==> src/rtl/pq_pkg.sv <==
// Shared definitions for the max priority queue and its clients:
// op encodings on the queue interface and the batch-sort client state.
package pq_pkg;

    localparam logic [1:0] PQ_OP_NOP  = 2'b00;
    localparam logic [1:0] PQ_OP_PUSH = 2'b01;
    localparam logic [1:0] PQ_OP_POP  = 2'b10;
    localparam logic [1:0] PQ_OP_TOP  = 2'b11;

    typedef enum logic [0:0] {
        FILL  = 1'b0,
        DRAIN = 1'b1
    } pq_state_t;

endpackage

==> src/rtl/pq_sort_out_reg.sv <==
// One-entry registered output stage with valid/ready semantics.
// A load takes priority over a consume, so back-to-back beats need no bubble.
module pq_sort_out_reg #(
    parameter int DATA_WIDTH = 8
) (
    input  logic                  clk,
    input  logic                  reset,
    input  logic                  load,
    input  logic [DATA_WIDTH-1:0] load_data,
    input  logic                  load_last,
    input  logic                  consume,
    output logic [DATA_WIDTH-1:0] out_data,
    output logic                  out_valid,
    output logic                  out_last
);

    // NOTE: sequential state uses non-blocking assignments only, so every
    // register sees pre-edge values regardless of process ordering.
    // NOTE: the data register is reset too, so no stale value from an
    // interrupted batch is ever visible on the output after reset.
    always_ff @(posedge clk) begin
        if (reset) begin
            out_data  <= '0;
            out_valid <= 1'b0;
            out_last  <= 1'b0;
        end else if (load) begin
            out_data  <= load_data;
            out_valid <= 1'b1;
            out_last  <= load_last;
        end else if (consume) begin
            out_valid <= 1'b0;
            out_last  <= 1'b0;
        end
    end

endmodule

==> src/rtl/pq_batch_sort_initiator.sv <==
// Batch sorter built on an external max priority queue: PUSHes a batch in,
// then POPs it out in descending order with m_last on the final value.
module pq_batch_sort_initiator
    import pq_pkg::*;
#(
    parameter int DATA_WIDTH = 8,
    parameter int PQ_DEPTH   = 8,
    parameter int CNT_WIDTH  = $clog2(PQ_DEPTH + 1)
) (
    input  logic                  clk,
    input  logic                  reset,
    input  logic [DATA_WIDTH-1:0] s_data,
    input  logic                  s_valid,
    input  logic                  s_last,
    output logic                  s_ready,
    output logic [1:0]            pq_op,
    output logic [DATA_WIDTH-1:0] pq_data,
    output logic                  pq_push_valid,
    input  logic                  pq_full_n,
    input  logic [DATA_WIDTH-1:0] pq_max,
    input  logic                  pq_max_valid,
    output logic                  pq_pop_ready,
    output logic [DATA_WIDTH-1:0] m_data,
    output logic                  m_valid,
    output logic                  m_last,
    input  logic                  m_ready,
    output logic                  err_underflow
);

    pq_state_t            state_q, state_d;
    logic [CNT_WIDTH-1:0] count_q;
    logic                 count_zero;
    logic                 out_free;
    logic                 push_acc;
    logic                 pop_en;
    logic                 underflow;
    logic                 batch_full;

    assign count_zero = (count_q == '0);
    assign out_free   = !m_valid || m_ready;
    assign push_acc   = (state_q == FILL) && s_valid && s_ready;
    assign batch_full = (count_q == CNT_WIDTH'(PQ_DEPTH - 1));
    assign pop_en     = (state_q == DRAIN) && !count_zero && out_free && pq_max_valid;
    // The queue ran dry while values were still owed: abandon the batch.
    assign underflow  = (state_q == DRAIN) && !count_zero && !pq_max_valid;
    assign pq_data    = s_data;

    always_ff @(posedge clk) begin
        if (reset) begin
            state_q <= FILL;
        end else begin
            state_q <= state_d;
        end
    end

    // NOTE: every combinational output gets a default before the case, so no
    // path leaves a signal unassigned and no latch is inferred.
    always_comb begin
        state_d = state_q;
        case (state_q)
            FILL: begin
                if (push_acc && (s_last || batch_full)) begin
                    state_d = DRAIN;
                end
            end
            DRAIN: begin
                if (count_zero && out_free) begin
                    state_d = FILL;
                end
            end
            default: state_d = FILL;
        endcase
    end

    always_comb begin
        s_ready       = 1'b0;
        pq_op         = PQ_OP_NOP;
        pq_push_valid = 1'b0;
        pq_pop_ready  = 1'b0;
        if (!reset) begin
            case (state_q)
                FILL: begin
                    s_ready       = pq_full_n;
                    pq_push_valid = s_valid;
                    pq_op         = s_valid ? PQ_OP_PUSH : PQ_OP_NOP;
                end
                DRAIN: begin
                    pq_op        = PQ_OP_POP;
                    pq_pop_ready = pop_en;
                end
                default: ;
            endcase
        end
    end

    always_ff @(posedge clk) begin
        if (reset) begin
            count_q <= '0;
        end else if (push_acc) begin
            count_q <= count_q + CNT_WIDTH'(1);
        end else if (underflow) begin
            count_q <= '0;
        end else if (pop_en) begin
            count_q <= count_q - CNT_WIDTH'(1);
        end
    end

    always_ff @(posedge clk) begin
        if (reset) begin
            err_underflow <= 1'b0;
        end else if (underflow) begin
            err_underflow <= 1'b1;
        end
    end

    pq_sort_out_reg #(
        .DATA_WIDTH (DATA_WIDTH)
    ) u_out (
        .clk       (clk),
        .reset     (reset),
        .load      (pop_en),
        .load_data (pq_max),
        .load_last (count_q == CNT_WIDTH'(1)),
        .consume   (m_valid && m_ready),
        .out_data  (m_data),
        .out_valid (m_valid),
        .out_last  (m_last)
    );

endmodule

==> config.mk <==
export PLATFORM = asap7
export DESIGN_NAME = pq_batch_sort_initiator
export DESIGN_NICKNAME = d
export VERILOG_FILES = /design/src/rtl/pq_pkg.sv /design/src/rtl/pq_sort_out_reg.sv /design/src/rtl/pq_batch_sort_initiator.sv
export SDC_FILE = /design/constraint.sdc
export NUM_CORES = 1
export LEC_CHECK = 0
export BUFFER_PORTS_ARGS = -buffer_cell BUFx2_ASAP7_75t_R
export CAP_MARGIN = 20
export CORE_ASPECT_RATIO = 0.75
export CORE_MARGIN = 1
export CORE_UTILIZATION = 48
export CORNER = TC
export DETAILED_ROUTE_END_ITERATION = 8
export HOLD_SLACK_MARGIN = 3.0
export PLACE_DENSITY = 0.88
export RECOVER_POWER = 50
export SKIP_LAST_GASP = 1
export SYNTH_ARGS = -nofsm -noshare
export SYNTH_HDL_FRONTEND = slang
export SYNTH_SLANG_ARGS = --single-unit
==> constraint.sdc <==
# times in ps, capacitances in fF
create_clock -name clk -period 300 [get_ports clk]
set_input_delay 60 -clock clk [delete_from_list [all_inputs] [get_ports clk]]
set_output_delay 60 -clock clk [all_outputs]
set_load 1 [all_outputs]
* After elaboration in Yosys (flattened, before gate mapping) *
Cells that the tools add are included.

word-level totals
  output and inout port bits = 24
  bits of input ports = 23
  logic and storage cells = 46
  register bits after elaboration = 16

operators by class
  reductions and logical operators = 17
  bitwise logic cells = 1
  eq/ne operators = 2
  mux-type cells = 18
  $add $sub $neg = 2

operator list
  operator                                                               count
  1-bit two-way mux                                                      12
  4-bit two-way mux                                                      3
  1-bit logical AND                                                      9
  4-bit by 1-bit adder with 4-bit output, second input constant          1
  4-bit by 1-bit equality test with 1-bit output, second input constant  1
  4-bit by 3-bit equality test with 1-bit output, second input constant  1
  4-bit zero test                                                        1
  2-bit one-hot mux with 2 select lines                                  1
  4-bit by 1-bit subtractor with 4-bit output, second input constant     1
  1-bit zero test                                                        3
  3-bit nonzero test                                                     1
  1-bit logical OR                                                       2
  2-bit two-way mux                                                      1
  1-bit one-hot mux with 2 select lines                                  1
  2-bit nonzero test                                                     1
  1-bit inverter                                                         1

* Depth between registers and ports, before layout *
Gate-level depths: netlist of run 1.

  depth after elaboration = 8
  mapped depth = 7
  mapped depth without buffers = 4

* Hierarchy *
From an unflattened synthesis of run 1, not the netlist that was laid out.

unflattened totals
  cell total of the unflattened synthesis = 124
  area total of the unflattened synthesis = 14.303 µm²

by module, submodules not included
  module                   seq. area each (µm²)  times used  cells an instance  area each (µm²)
  pq_batch_sort_initiator  1.750                 1           72                 7.800
  pq_sort_out_reg          2.916                 1           52                 6.503

* Worst setup path after synthesis of run 1 *
Ideal clock, no wire load.

  path kind = reg2out
  from = register count_q[3]
  to = output port pq_pop_ready
  stages on the path, launching flop included = 6
  setup slack = 46.7 ps
  path buffers = 2
  data arrival time = 193.3 ps
  data required time = 240.0 ps
  cells stage by stage = DFFHQNx1 AND4x2 OR4x1 BUFx6f BUFx6f NOR2x1

between the ends
  word-level cells in the longest chain between the ends = 7

RTL lines
  item                            line                            RTL
  from (decl)                     pq_batch_sort_initiator.sv:31   logic [CNT_WIDTH-1:0] count_q;
  from (signal assigned)          pq_batch_sort_initiator.sv:100  count_q <= count_q + CNT_WIDTH'(1);
  from (signal assigned)          pq_batch_sort_initiator.sv:104  count_q <= count_q - CNT_WIDTH'(1);
  4-bit zero test                 pq_batch_sort_initiator.sv:39   assign count_zero = (count_q == '0);
  1-bit zero test                 pq_batch_sort_initiator.sv:43   assign pop_en = (state_q == DRAIN) && !count_zero && out_free && pq_max_valid;
  1-bit logical AND (3 in a row)  pq_batch_sort_initiator.sv:43
  1-bit two-way mux               pq_batch_sort_initiator.sv:81   case (state_q)
  1-bit two-way mux               pq_batch_sort_initiator.sv:80   if (!reset) begin
  to (decl)                       pq_batch_sort_initiator.sv:22   output logic pq_pop_ready,

No other way between the ends.

* Worst setup path in the final report of run 1 *
  from = register u_out.out_valid
  to = output port pq_pop_ready

between the ends
  word-level cells in the longest chain between the ends = 6

RTL lines
  item                            line                           RTL
  from (decl)                     pq_sort_out_reg.sv:13          output logic out_valid,
  from (signal assigned)          pq_sort_out_reg.sv:24          out_valid <= 1'b0;
  from (signal assigned)          pq_sort_out_reg.sv:28          out_valid <= 1'b1;
  from (signal assigned)          pq_sort_out_reg.sv:31          out_valid <= 1'b0;
  1-bit zero test                 pq_batch_sort_initiator.sv:40  assign out_free = !m_valid || m_ready;
  1-bit logical OR                pq_batch_sort_initiator.sv:40
  1-bit logical AND (2 in a row)  pq_batch_sort_initiator.sv:43
  1-bit two-way mux               pq_batch_sort_initiator.sv:81
  1-bit two-way mux               pq_batch_sort_initiator.sv:80

No other way between the ends.

==> reports/results.tsv, run 1 <==
stage	metric	value	unit
status	status	complete, no violations	
setup_path	cp_top_family	simple AND/OR/NAND/NOR gates	
clocking	path_clk_slew	30	ps
yosys	synth_area_per_cell	0.121	um^2
setup_path	cp-end-kind	output pin	
sta	setup_ws	13.1	ps
placement	gp_congestion	0.494	
route	totalWireLength	271	um
sta	rsz0062_at_grt	no	
clocking	clk_latency	44	ps
sta	slew_headroom	81.4	%
route	wl_per_cell	1.54	um
route	via_per_inst	6.34	
setup_path	cp_cell_sequence	NOR2x1, OR4x1, NOR2x1, BUFx2	
finish	antenna_cells	0	
sta	fin_crit	287	ps
route	drc_errors	0	
clocking	cts_hold_buf	0	
yosys	yosysMostFrequentCell	INVx1	
clocking	max-clock-path-buffers	2	
yosys	yosysWarnings	1	
yosys	synth.distinct_cells	26	
finish	final_nets	166	
floorplan	placementRows	17	
yosys	synth-seq-cells	16	
yosys	synth_common_cells	INVx1 (19), DFFHQNx1 (16), BUFx2 (12)	
route	wl_m2	94	um
finish	layout-area-overhead-vs-synth	17.5	%
yosys	yosysTopAreaCell	DFFHQNx1	
floorplan	io_pins	47	
placement	post-place-ws	44.2	ps
sta	hold_viol_final	0	
placement	hpwl	217	um
clocking	cts_tree	done	
yosys	ys_seq_area_share	32.9	%
sta	fin_hold_ws	36.8	ps
yosys	synth_ff_type	DFFHQNx1	
grt	first_global_vias	1045	
route	wl_m4	39	um
power_and_ir_drop	p_per_area	7850	nW/um^2
setup_path	cp-start-kind	register	
floorplan	die_x	8.28	um
clocking	cts_sinks	16	
job	cap_violations	0	
route	ant_nets	0	
sta	clock_skew	3.68	ps
setup_path	cp_max_fo	4	
grt	track_usage	6.56	%
route	drtIter0Drc	17	
sta	setup_viol	0	
yosys	netlist_area	14.2	um^2
yosys	synth_top_cell_area_share	32.9	%
clocking	cts_buffers	3	
clocking	cts_root_buf	BUFx2	
placement	portBuffers	30	
power_and_ir_drop	ir_worst_vdd	0.00163	V
grt	grt_start_max_net_pins	13	
grt	grt_pass1_wl	454	um
finish	drive_above_1_share	46.5	%
setup_path	criticalPathCategory	reg2out	
route	first_pass_iters	2	
min_path	hold_path.class	in2reg	
grt	gr-total-overflow	0	
setup_path	cp_common_cell	NOR2x1	
sta	fin_setup_tns	0	ps
yosys	synthCells	117	
floorplan	design.die.area	55.5	um^2
floorplan	core_area	28.5	um^2
sta	worstMarginPinSlew	59.6	ps
yosys	syn-num-nets	140	
setup_path	cp.arrival	227	ps
clocking	post_cts.repair.setup_buffers	0	
sta	fmax	3490	MHz
floorplan	die_y	6.71	um
yosys	async_flop_share	0	%
route	wl_m3	124	um
sta	slew_viol_final	0	
sta	period_share	95.6	%
floorplan	initial_core_util	49.8	%
setup_path	slowest_stage	DFFHQNx1	
route	vias	1115	
power_and_ir_drop	p_leak	16.2	nW
setup_path	crit_buf_inv	1	
finish	fin_util	58.5	%
clocking	ctsResizeCount	0	
yosys	yosys-top-cells-area	DFFHQNx1 (33%), OA211x2 (9.0%), BUFx2 (6.2%)	
setup_path	slowest_delay	64	ps
setup_path	critPathRequiredTime	240	ps
clocking	cts_max_level	1	
[per-stage QoR]
step	power, W	cell area, um^2	std cells
final	0.000131	16.7	176
after global routing	0.000135	16.7	176
after CTS	0.000132	16.7	176
after detailed placement	0.0000967	16.3	172
after global placement	0.0000962	16.3	172
after floorplan	0.0000921	14.2	117
[cells by family after synthesis]
logic type      after synthesis  share of synthesized area [%]
buf+inv                      38                           19.0
xor+xnor                      2                           2.26
compound gates               27                           22.4
simple gates                 34                           23.4
flops                        16                           32.9
[cells in the final DEF (no fill, tap or decap)]
cell type  instances
AO21x1             1
NAND2x1           10
BUFx3              8
AND3x1             6
NOR2x1             5
AOI211x1           1
BUFx4f             1
AO22x1             2
NOR3x1             3
AOI21x1            2
BUFx2             34
DFFHQNx1          16
OA21x2             6
INVx1             19
OR2x4              1
AND4x1             3
AO32x1             2
OA33x2             1
AND4x2             1
OR3x1              3
AOI22x1            1
OR4x1              2
OA211x2           11
XNOR2x2            2
INVx2              1
[area by class of cell]
type / instances / area (um^2)
flip-flops and latches: 16 / 4.67
inverters: 20 / 0.889
clock buffers: 4 / 0.335
well taps: 34 / 0.991
repair buffers: 39 / 2.96
multi-input cells: 63 / 6.82
fillers: 161 / 11.8
[path summary, 6_finish.rpt]
kind	end	cells after the start	slack, ps	from
worst min register to register	err_underflow	1	55	err_underflow
worst min-delay path	err_underflow	2	37	reset
worst max-delay path	pq_pop_ready	4	13	u_out.out_valid
worst max register to register	count_q[2]	5	55	u_out.out_valid
[routing by layer]
layer | GRT usage, % | share of wire [%] | vias up
M2 | 13.2 | 35 | 563
M1 | - | - | 435
M5 | 2.51 | 4.1 | 4
M3 | 12.8 | 46 | 87
M4 | 3.55 | 14 | 26
M7 | 0 | 0 | -
M6 | 0.346 | 0 | 0
[where the power goes]
part / total [W] / internal [W] / leakage, nW / switching, W
registers: 0.0000664 / 0.0000654 / 3.52 / 0.00000101
logic: 0.0000276 / 0.0000140 / 12.3 / 0.0000135
clock network: 0.0000368 / 0.0000164 / 0.341 / 0.0000204
total: 0.000131 / 0.0000958 / 16.2 / 0.0000349
[registers in the layout, summed over array words and instances (netlist names)]
signal / flops
u_out.out_last: 1
err_underflow: 1
u_out.out_data: 8
u_out.out_valid: 1
count_q: 4
state_q: 1
[worst register-to-register path, stage delays in order, from the launching register on]
cell      delay (ps)
DFFHQNx1          64
NOR2x1            27
OR4x1             56
BUFx3             34
OA21x2            26
OA211x2           37
(Power assumes the default switching activity.)
==> inputs of run 2 (changes only) <==
Settings changed: CORE_ASPECT_RATIO 0.75 to default.
==> run 2 against run 1 <==
Against the previous run:
- sequential share of layout area down 0.22 points
- die area shrank 0.41%
- combinational power is essentially flat
- critical path depth unchanged
- critical path type unchanged
==> reports/results.tsv, run 2 (same netlist as run 1, synthesis figures left out) <==
stage	metric	value	unit	change
setup_path	rr_startpoint	count_q[3]		was u_out.out_valid
clocking	cts_tree	done		unchanged
sta	fin_hold_ws	43.4	ps	was 36.8 ps
finish	drive_above_1_share	46.5	%	unchanged
power_and_ir_drop	p_sw	0.0000350	W	was 0.0000349 W
clocking	cts_max_level	1		unchanged
finish	regMostFlops	u_out.out_data		unchanged
floorplan	design.die.area	55.3	um^2	was 55.5 um^2
min_path	whs_path_depth	2		unchanged
status	status	complete, no violations		unchanged
sta	fmax	3400	MHz	was 3490 MHz
grt	grt_pass1_wl	452	um	was 454 um
finish	fin_util	60.6	%	was 58.5%
finish	final_common_cell	BUFx2		unchanged
route	drc_errors	0		unchanged
finish	regArea	4.67	um^2	unchanged
sta	setup_viol	0		unchanged
placement	hpwl	211	um	was 217 um
finish	largest_reg_flops	8		unchanged
power_and_ir_drop	clock_power_share	28.1	%	about the same
sta	slew_headroom	81.0	%	was 81.4%
power_and_ir_drop	seqPwrFrac	51.0	%	was 50.8%
floorplan	die_x	7.44	um	was 8.28 um
floorplan	core_area	27.7	um^2	was 28.5 um^2
min_path	holdPathEnd	u_out.out_data[6]		was err_underflow
clocking	ctsResizeCount	0		unchanged
setup_path	criticalPathCategory	reg2out		unchanged
clocking	cts_sinks	16		unchanged
route	via_per_inst	5.80		was 6.34
placement	gp_congestion	0.522		was 0.494
floorplan	die_y	7.44	um	was 6.71 um
setup_path	critPathRequiredTime	240	ps	about the same
placement	place_inst	173		was 172
setup_path	cp_max_fo	5		was 4
setup_path	cp-start-kind	register		unchanged
clocking	path_clk_slew	30	ps	about the same
grt	first_global_vias	1017		was 1045
power_and_ir_drop	ir_worst_vdd	0.00450	V	was 0.00163 V
grt	grt_start_max_net_pins	20		was 13
power_and_ir_drop	swShare	26.7	%	about the same
power_and_ir_drop	p_per_area	7810	nW/um^2	was 7850 nW/um^2
sta	slew_viol_final	0		unchanged
route	ant_nets	0		unchanged
route	first_pass_iters	2		unchanged
power_and_ir_drop	p_leak	16.2	nW	about the same
setup_path	cp-end-kind	output pin		unchanged
finish	fin_cells	180		was 176
power_and_ir_drop	intPower	0.0000961	W	was 0.0000958 W
finish	final_cell_mix	BUFx2 (33), INVx1 (19), DFFHQNx1 (16)		was BUFx2 (34), INVx1 (19), DFFHQNx1 (16)
floorplan	initial_core_util	51.2	%	was 49.8%
finish	final_nets	166		unchanged
sta	fin_crit	294	ps	was 287 ps
setup_path	reg2regPathDepth	5		unchanged
setup_path	rrSetupSlack	37	ps	was 55 ps
grt	gr-total-overflow	0		unchanged
grt	grt_use_m2	12.9	%	was 13.2%
clocking	clk_latency	44	ps	about the same
sta	hold_viol_final	0		unchanged
sta	period_share	98.0	%	was 95.6%
setup_path	rr_endpoint	u_out.out_last		was count_q[2]
placement	portBuffers	30		unchanged
power_and_ir_drop	power_frac_comb	20.9	%	was 21.1%
grt	track_usage	6.11	%	was 6.56%
route	totalWireLength	275	um	was 271 um
setup_path	cp.arrival	234	ps	was 227 ps
route	drtIter0Drc	28		was 17
clocking	cts_buffers	3		unchanged
floorplan	io_pins	47		unchanged
sta	clock_skew	3.86	ps	was 3.68 ps
min_path	hold_path.class	in2reg		unchanged
sta	worstMarginPinSlew	60.9	ps	was 59.6 ps
finish	fillers	163		was 161
route	vias	1044		was 1115
finish	multi_input_area	6.82	um^2	unchanged
finish	antenna_cells	0		unchanged
job	cap_violations	0		unchanged
grt	grt_use_m4	3.62	%	was 3.55%
finish	layout-area-overhead-vs-synth	18.4	%	was 17.5%
clocking	cts_root_buf	BUFx2		unchanged
grt	use_m3	12.1	%	was 12.8%
grt	top_usage_layer	M2		unchanged
finish	reg_top3	u_out.out_data (8), count_q (4)		unchanged
clocking	max-clock-path-buffers	2		unchanged
floorplan	placementRows	19		was 17
min_path	holdCritStartpoint	pq_max[6]		was reset
route	wl_per_cell	1.53	um	was 1.54 um
## run 2: cell types whose count changed in the layout (fill, tap and decap cells not counted)
cell / delta
BUFx3: +1
BUFx2: -1
## run 2: worst max path at each step
| stage | slack [ps] | to | cells past startpoint | startpoint |
|---|---|---|---|---|
| CTS | 0.9 | pq_pop_ready | 4 | count_q[3] |
| global route | -0.6 | pq_pop_ready | 4 | count_q[3] |
| global placement | 42 | u_out.out_last | 5 | count_q[3] |
| detailed placement | 36 | u_out.out_last | 5 | count_q[3] |
| floorplan | 47 | pq_pop_ready | 5 | count_q[3] |
| finish | 6 | pq_pop_ready | 4 | count_q[3] |
## run 2: critical path, stage by stage (launching register included)
cell	delay [ps]
DFFHQNx1	69
AND4x2	36
OR4x1	48
NOR2x1	14
BUFx2	20
## run 2: routing by layer
metal	wire length, um	vias up
M3	130	62
M4	31	24
M2	107	523
M7	0	-
M1	-	435
M5	6	0
M6	0	0
## run 2: power by group through the flow
stage                     clock network [W]  registers, W  logic (W)
after CTS                         0.0000372     0.0000672  0.0000260
after global routing              0.0000388     0.0000670  0.0000287
after global placement                    0     0.0000699  0.0000253
after floorplan                           0     0.0000697  0.0000224
final                             0.0000368     0.0000669  0.0000274
after detailed placement                  0     0.0000699  0.0000258
## run 2: area by class of cell
cell class | count | area share [%]
inverters | 20 | 5.30
repair buffers | 39 | 17.7
well taps | 38 | 6.60
clock buffers | 4 | 2.00
flip-flops and latches | 16 | 27.8
multi-input cells | 63 | 40.6
## run 2: through the flow
stage / TNS (ps) / total power [W] / cell area (um^2) / worst slack [ps]
after floorplan: 0 / 0.0000921 / 14.2 / 46.7
after global placement: 0 / 0.0000951 / 16.2 / 41.6
after detailed placement: 0 / 0.0000957 / 16.2 / 36.3
after CTS: 0 / 0.000130 / 16.5 / 0.917
after global routing: -0.576 / 0.000135 / 16.8 / -0.576
final: 0 / 0.000131 / 16.8 / 6.12
## run 2: what timing repair did
action	CTS	global route
endpoints found under the hold margin	0	0
hold buffers	0	0
endpoints found under the setup margin	0	1
setup buffers	0	3
==> inputs of run 3 (changes only) <==
Settings changed: CORE_ASPECT_RATIO from default to 1.2, PLACE_DENSITY 0.88 to 0.8.
==> run 3 against run 2 <==
Against the previous run:
- hold slack got worse by 4.2 ps
- wire length rose by 0.73%
- worst setup slack improved by 1.6 ps
- largest power group unchanged
- clock power fell by 2%
==> reports/results.tsv, run 3 (same netlist as run 1, synthesis figures left out) <==
stage	metric	value	unit	change
status	status	complete, no violations		unchanged
floorplan	placementRows	21		was 19
grt	grt_pass1_wl	447	um	was 452 um
grt	gr-total-overflow	0		unchanged
clocking	clk_latency	43	ps	was 44 ps
placement	placed_cell_area	16.2	um^2	about the same
clocking	path_clk_slew	29	ps	was 30 ps
finish	final_nets	166		unchanged
route	vias	1069		was 1044
floorplan	die_x	6.96	um	was 7.44 um
route	wl_m4	31	um	unchanged
sta	fin_crit	292	ps	was 294 ps
route	drc_errors	0		unchanged
power_and_ir_drop	p_leak	16.2	nW	about the same
clocking	cts_root_buf	BUFx2		unchanged
placement	post-place-ws	35.0	ps	was 36.3 ps
sta	clock_skew	3.35	ps	was 3.86 ps
grt	first_global_vias	968		was 1017
sta	fmax	3420	MHz	was 3400 MHz
setup_path	cp.arrival	232	ps	was 234 ps
placement	place_inst	176		was 173
route	via_per_inst	5.81		was 5.80
floorplan	io_pins	47		unchanged
route	ant_nets	0		unchanged
finish	fin_cells	184		was 180
route	wl_m3	117	um	was 130 um
setup_path	cp-start-kind	register		unchanged
floorplan	core_area	27.9	um^2	was 27.7 um^2
clocking	cts_tree	done		unchanged
sta	period_share	97.4	%	was 98.0%
placement	hpwl	217	um	was 211 um
floorplan	initial_core_util	50.9	%	was 51.2%
clocking	cts_hold_buf	0		unchanged
clocking	ctsResizeCount	0		unchanged
clocking	max-clock-path-buffers	2		unchanged
min_path	hold_path.class	in2reg		unchanged
clocking	cts_buffers	3		unchanged
job	cap_violations	0		unchanged
finish	fillers	157		was 163
floorplan	die_y	7.95	um	was 7.44 um
placement	gp_congestion	0.525		was 0.522
finish	largest_reg_flops	8		unchanged
power_and_ir_drop	power	0.000130	W	was 0.000131 W
sta	slew_viol_final	0		unchanged
finish	drive_above_1_share	46.5	%	unchanged
setup_path	cp_max_fo	5		unchanged
power_and_ir_drop	ir_worst_vdd	0.00338	V	was 0.00450 V
setup_path	cp-end-kind	output pin		unchanged
placement	portBuffers	30		unchanged
clocking	post_cts.repair.setup_buffers	0		unchanged
route	drtIter0Drc	4		was 28
sta	hold_viol_final	0		unchanged
route	totalWireLength	277	um	was 275 um
finish	final_cell_mix	BUFx2 (33), INVx1 (19), DFFHQNx1 (16)		unchanged
finish	regMostFlops	u_out.out_data		unchanged
grt	track_usage	6.40	%	was 6.11%
power_and_ir_drop	p_per_area	7710	nW/um^2	was 7810 nW/um^2
route	wl_per_cell	1.51	um	was 1.53 um
sta	worstMarginPinSlew	82.5	ps	was 60.9 ps
clocking	cts_max_level	1		unchanged
finish	reg_top3	u_out.out_data (8), count_q (4)		unchanged
clocking	cts_sinks	16		unchanged
finish	final_common_cell	BUFx2		unchanged
finish	layout-area-overhead-vs-synth	19.2	%	was 18.4%
floorplan	design.die.area	55.4	um^2	was 55.3 um^2
grt	grt_start_max_net_pins	19		was 20
finish	antenna_cells	0		unchanged
sta	slew_headroom	74.2	%	was 81.0%
sta	setup_viol	0		unchanged
route	first_pass_iters	2		unchanged
sta	setup_ws	7.68	ps	was 6.12 ps
sta	fin_hold_ws	39.2	ps	was 43.4 ps
setup_path	critPathRequiredTime	240	ps	about the same
route	wl_m2	110	um	was 107 um
setup_path	criticalPathCategory	reg2out		unchanged
finish	stdcell_area	16.9	um^2	was 16.8 um^2
[run 3: cell counts in the layout (fill, tap and decap cells not counted)]
Identical to the previous run, type by type.
[run 3: per-layer routing]
layer	GRT usage, %	share of wire [%]	up-vias
M3	11.9	42	66
M1	-	-	435
M5	3.51	6.5	0
M4	3.63	11	25
M6	0	0	0
M2	12.6	40	543
M7	0	0	-
[run 3: final timing paths]
kind | from | endpoint | slack (ps) | cells past startpoint
hold / removal | reset | err_underflow | 39 | 2
setup / recovery | count_q[3] | pq_pop_ready | 8 | 4
setup reg to reg | count_q[3] | u_out.out_last | 33 | 5
hold reg to reg | err_underflow | err_underflow | 55 | 1
[run 3: stage by stage]
step / TNS [ps] / utilization [%]
after floorplan: 0 / -
after global placement: 0 / 58.2
after detailed placement: 0 / 58.2
after CTS: 0 / 59.4
after global routing: -2.61 / 60.7
final: 0 / 60.7
[run 3: cell type report]
cell class / count / area [um^2] / share of cell area, %
multi-input combinational: 63 / 6.82 / 40.3
sequential: 16 / 4.67 / 27.6
tap: 42 / 1.22 / 7.24
timing repair buffer: 39 / 2.97 / 17.6
clock buffer: 4 / 0.335 / 1.98
inverter: 20 / 0.889 / 5.26
[run 3: where the power goes]
| part | internal (W) | total (W) | switching, W |
|---|---|---|---|
| registers | 0.0000654 | 0.0000673 | 0.00000185 |
| clock network | 0.0000164 | 0.0000360 | 0.0000197 |
| logic | 0.0000145 | 0.0000271 | 0.0000126 |
[run 3: worst max-delay path: stages, from the launching register on]
cell and delay (ps):
DFFHQNx1 68, AND4x2 35, OR4x1 48, NOR2x1 15, BUFx2 21
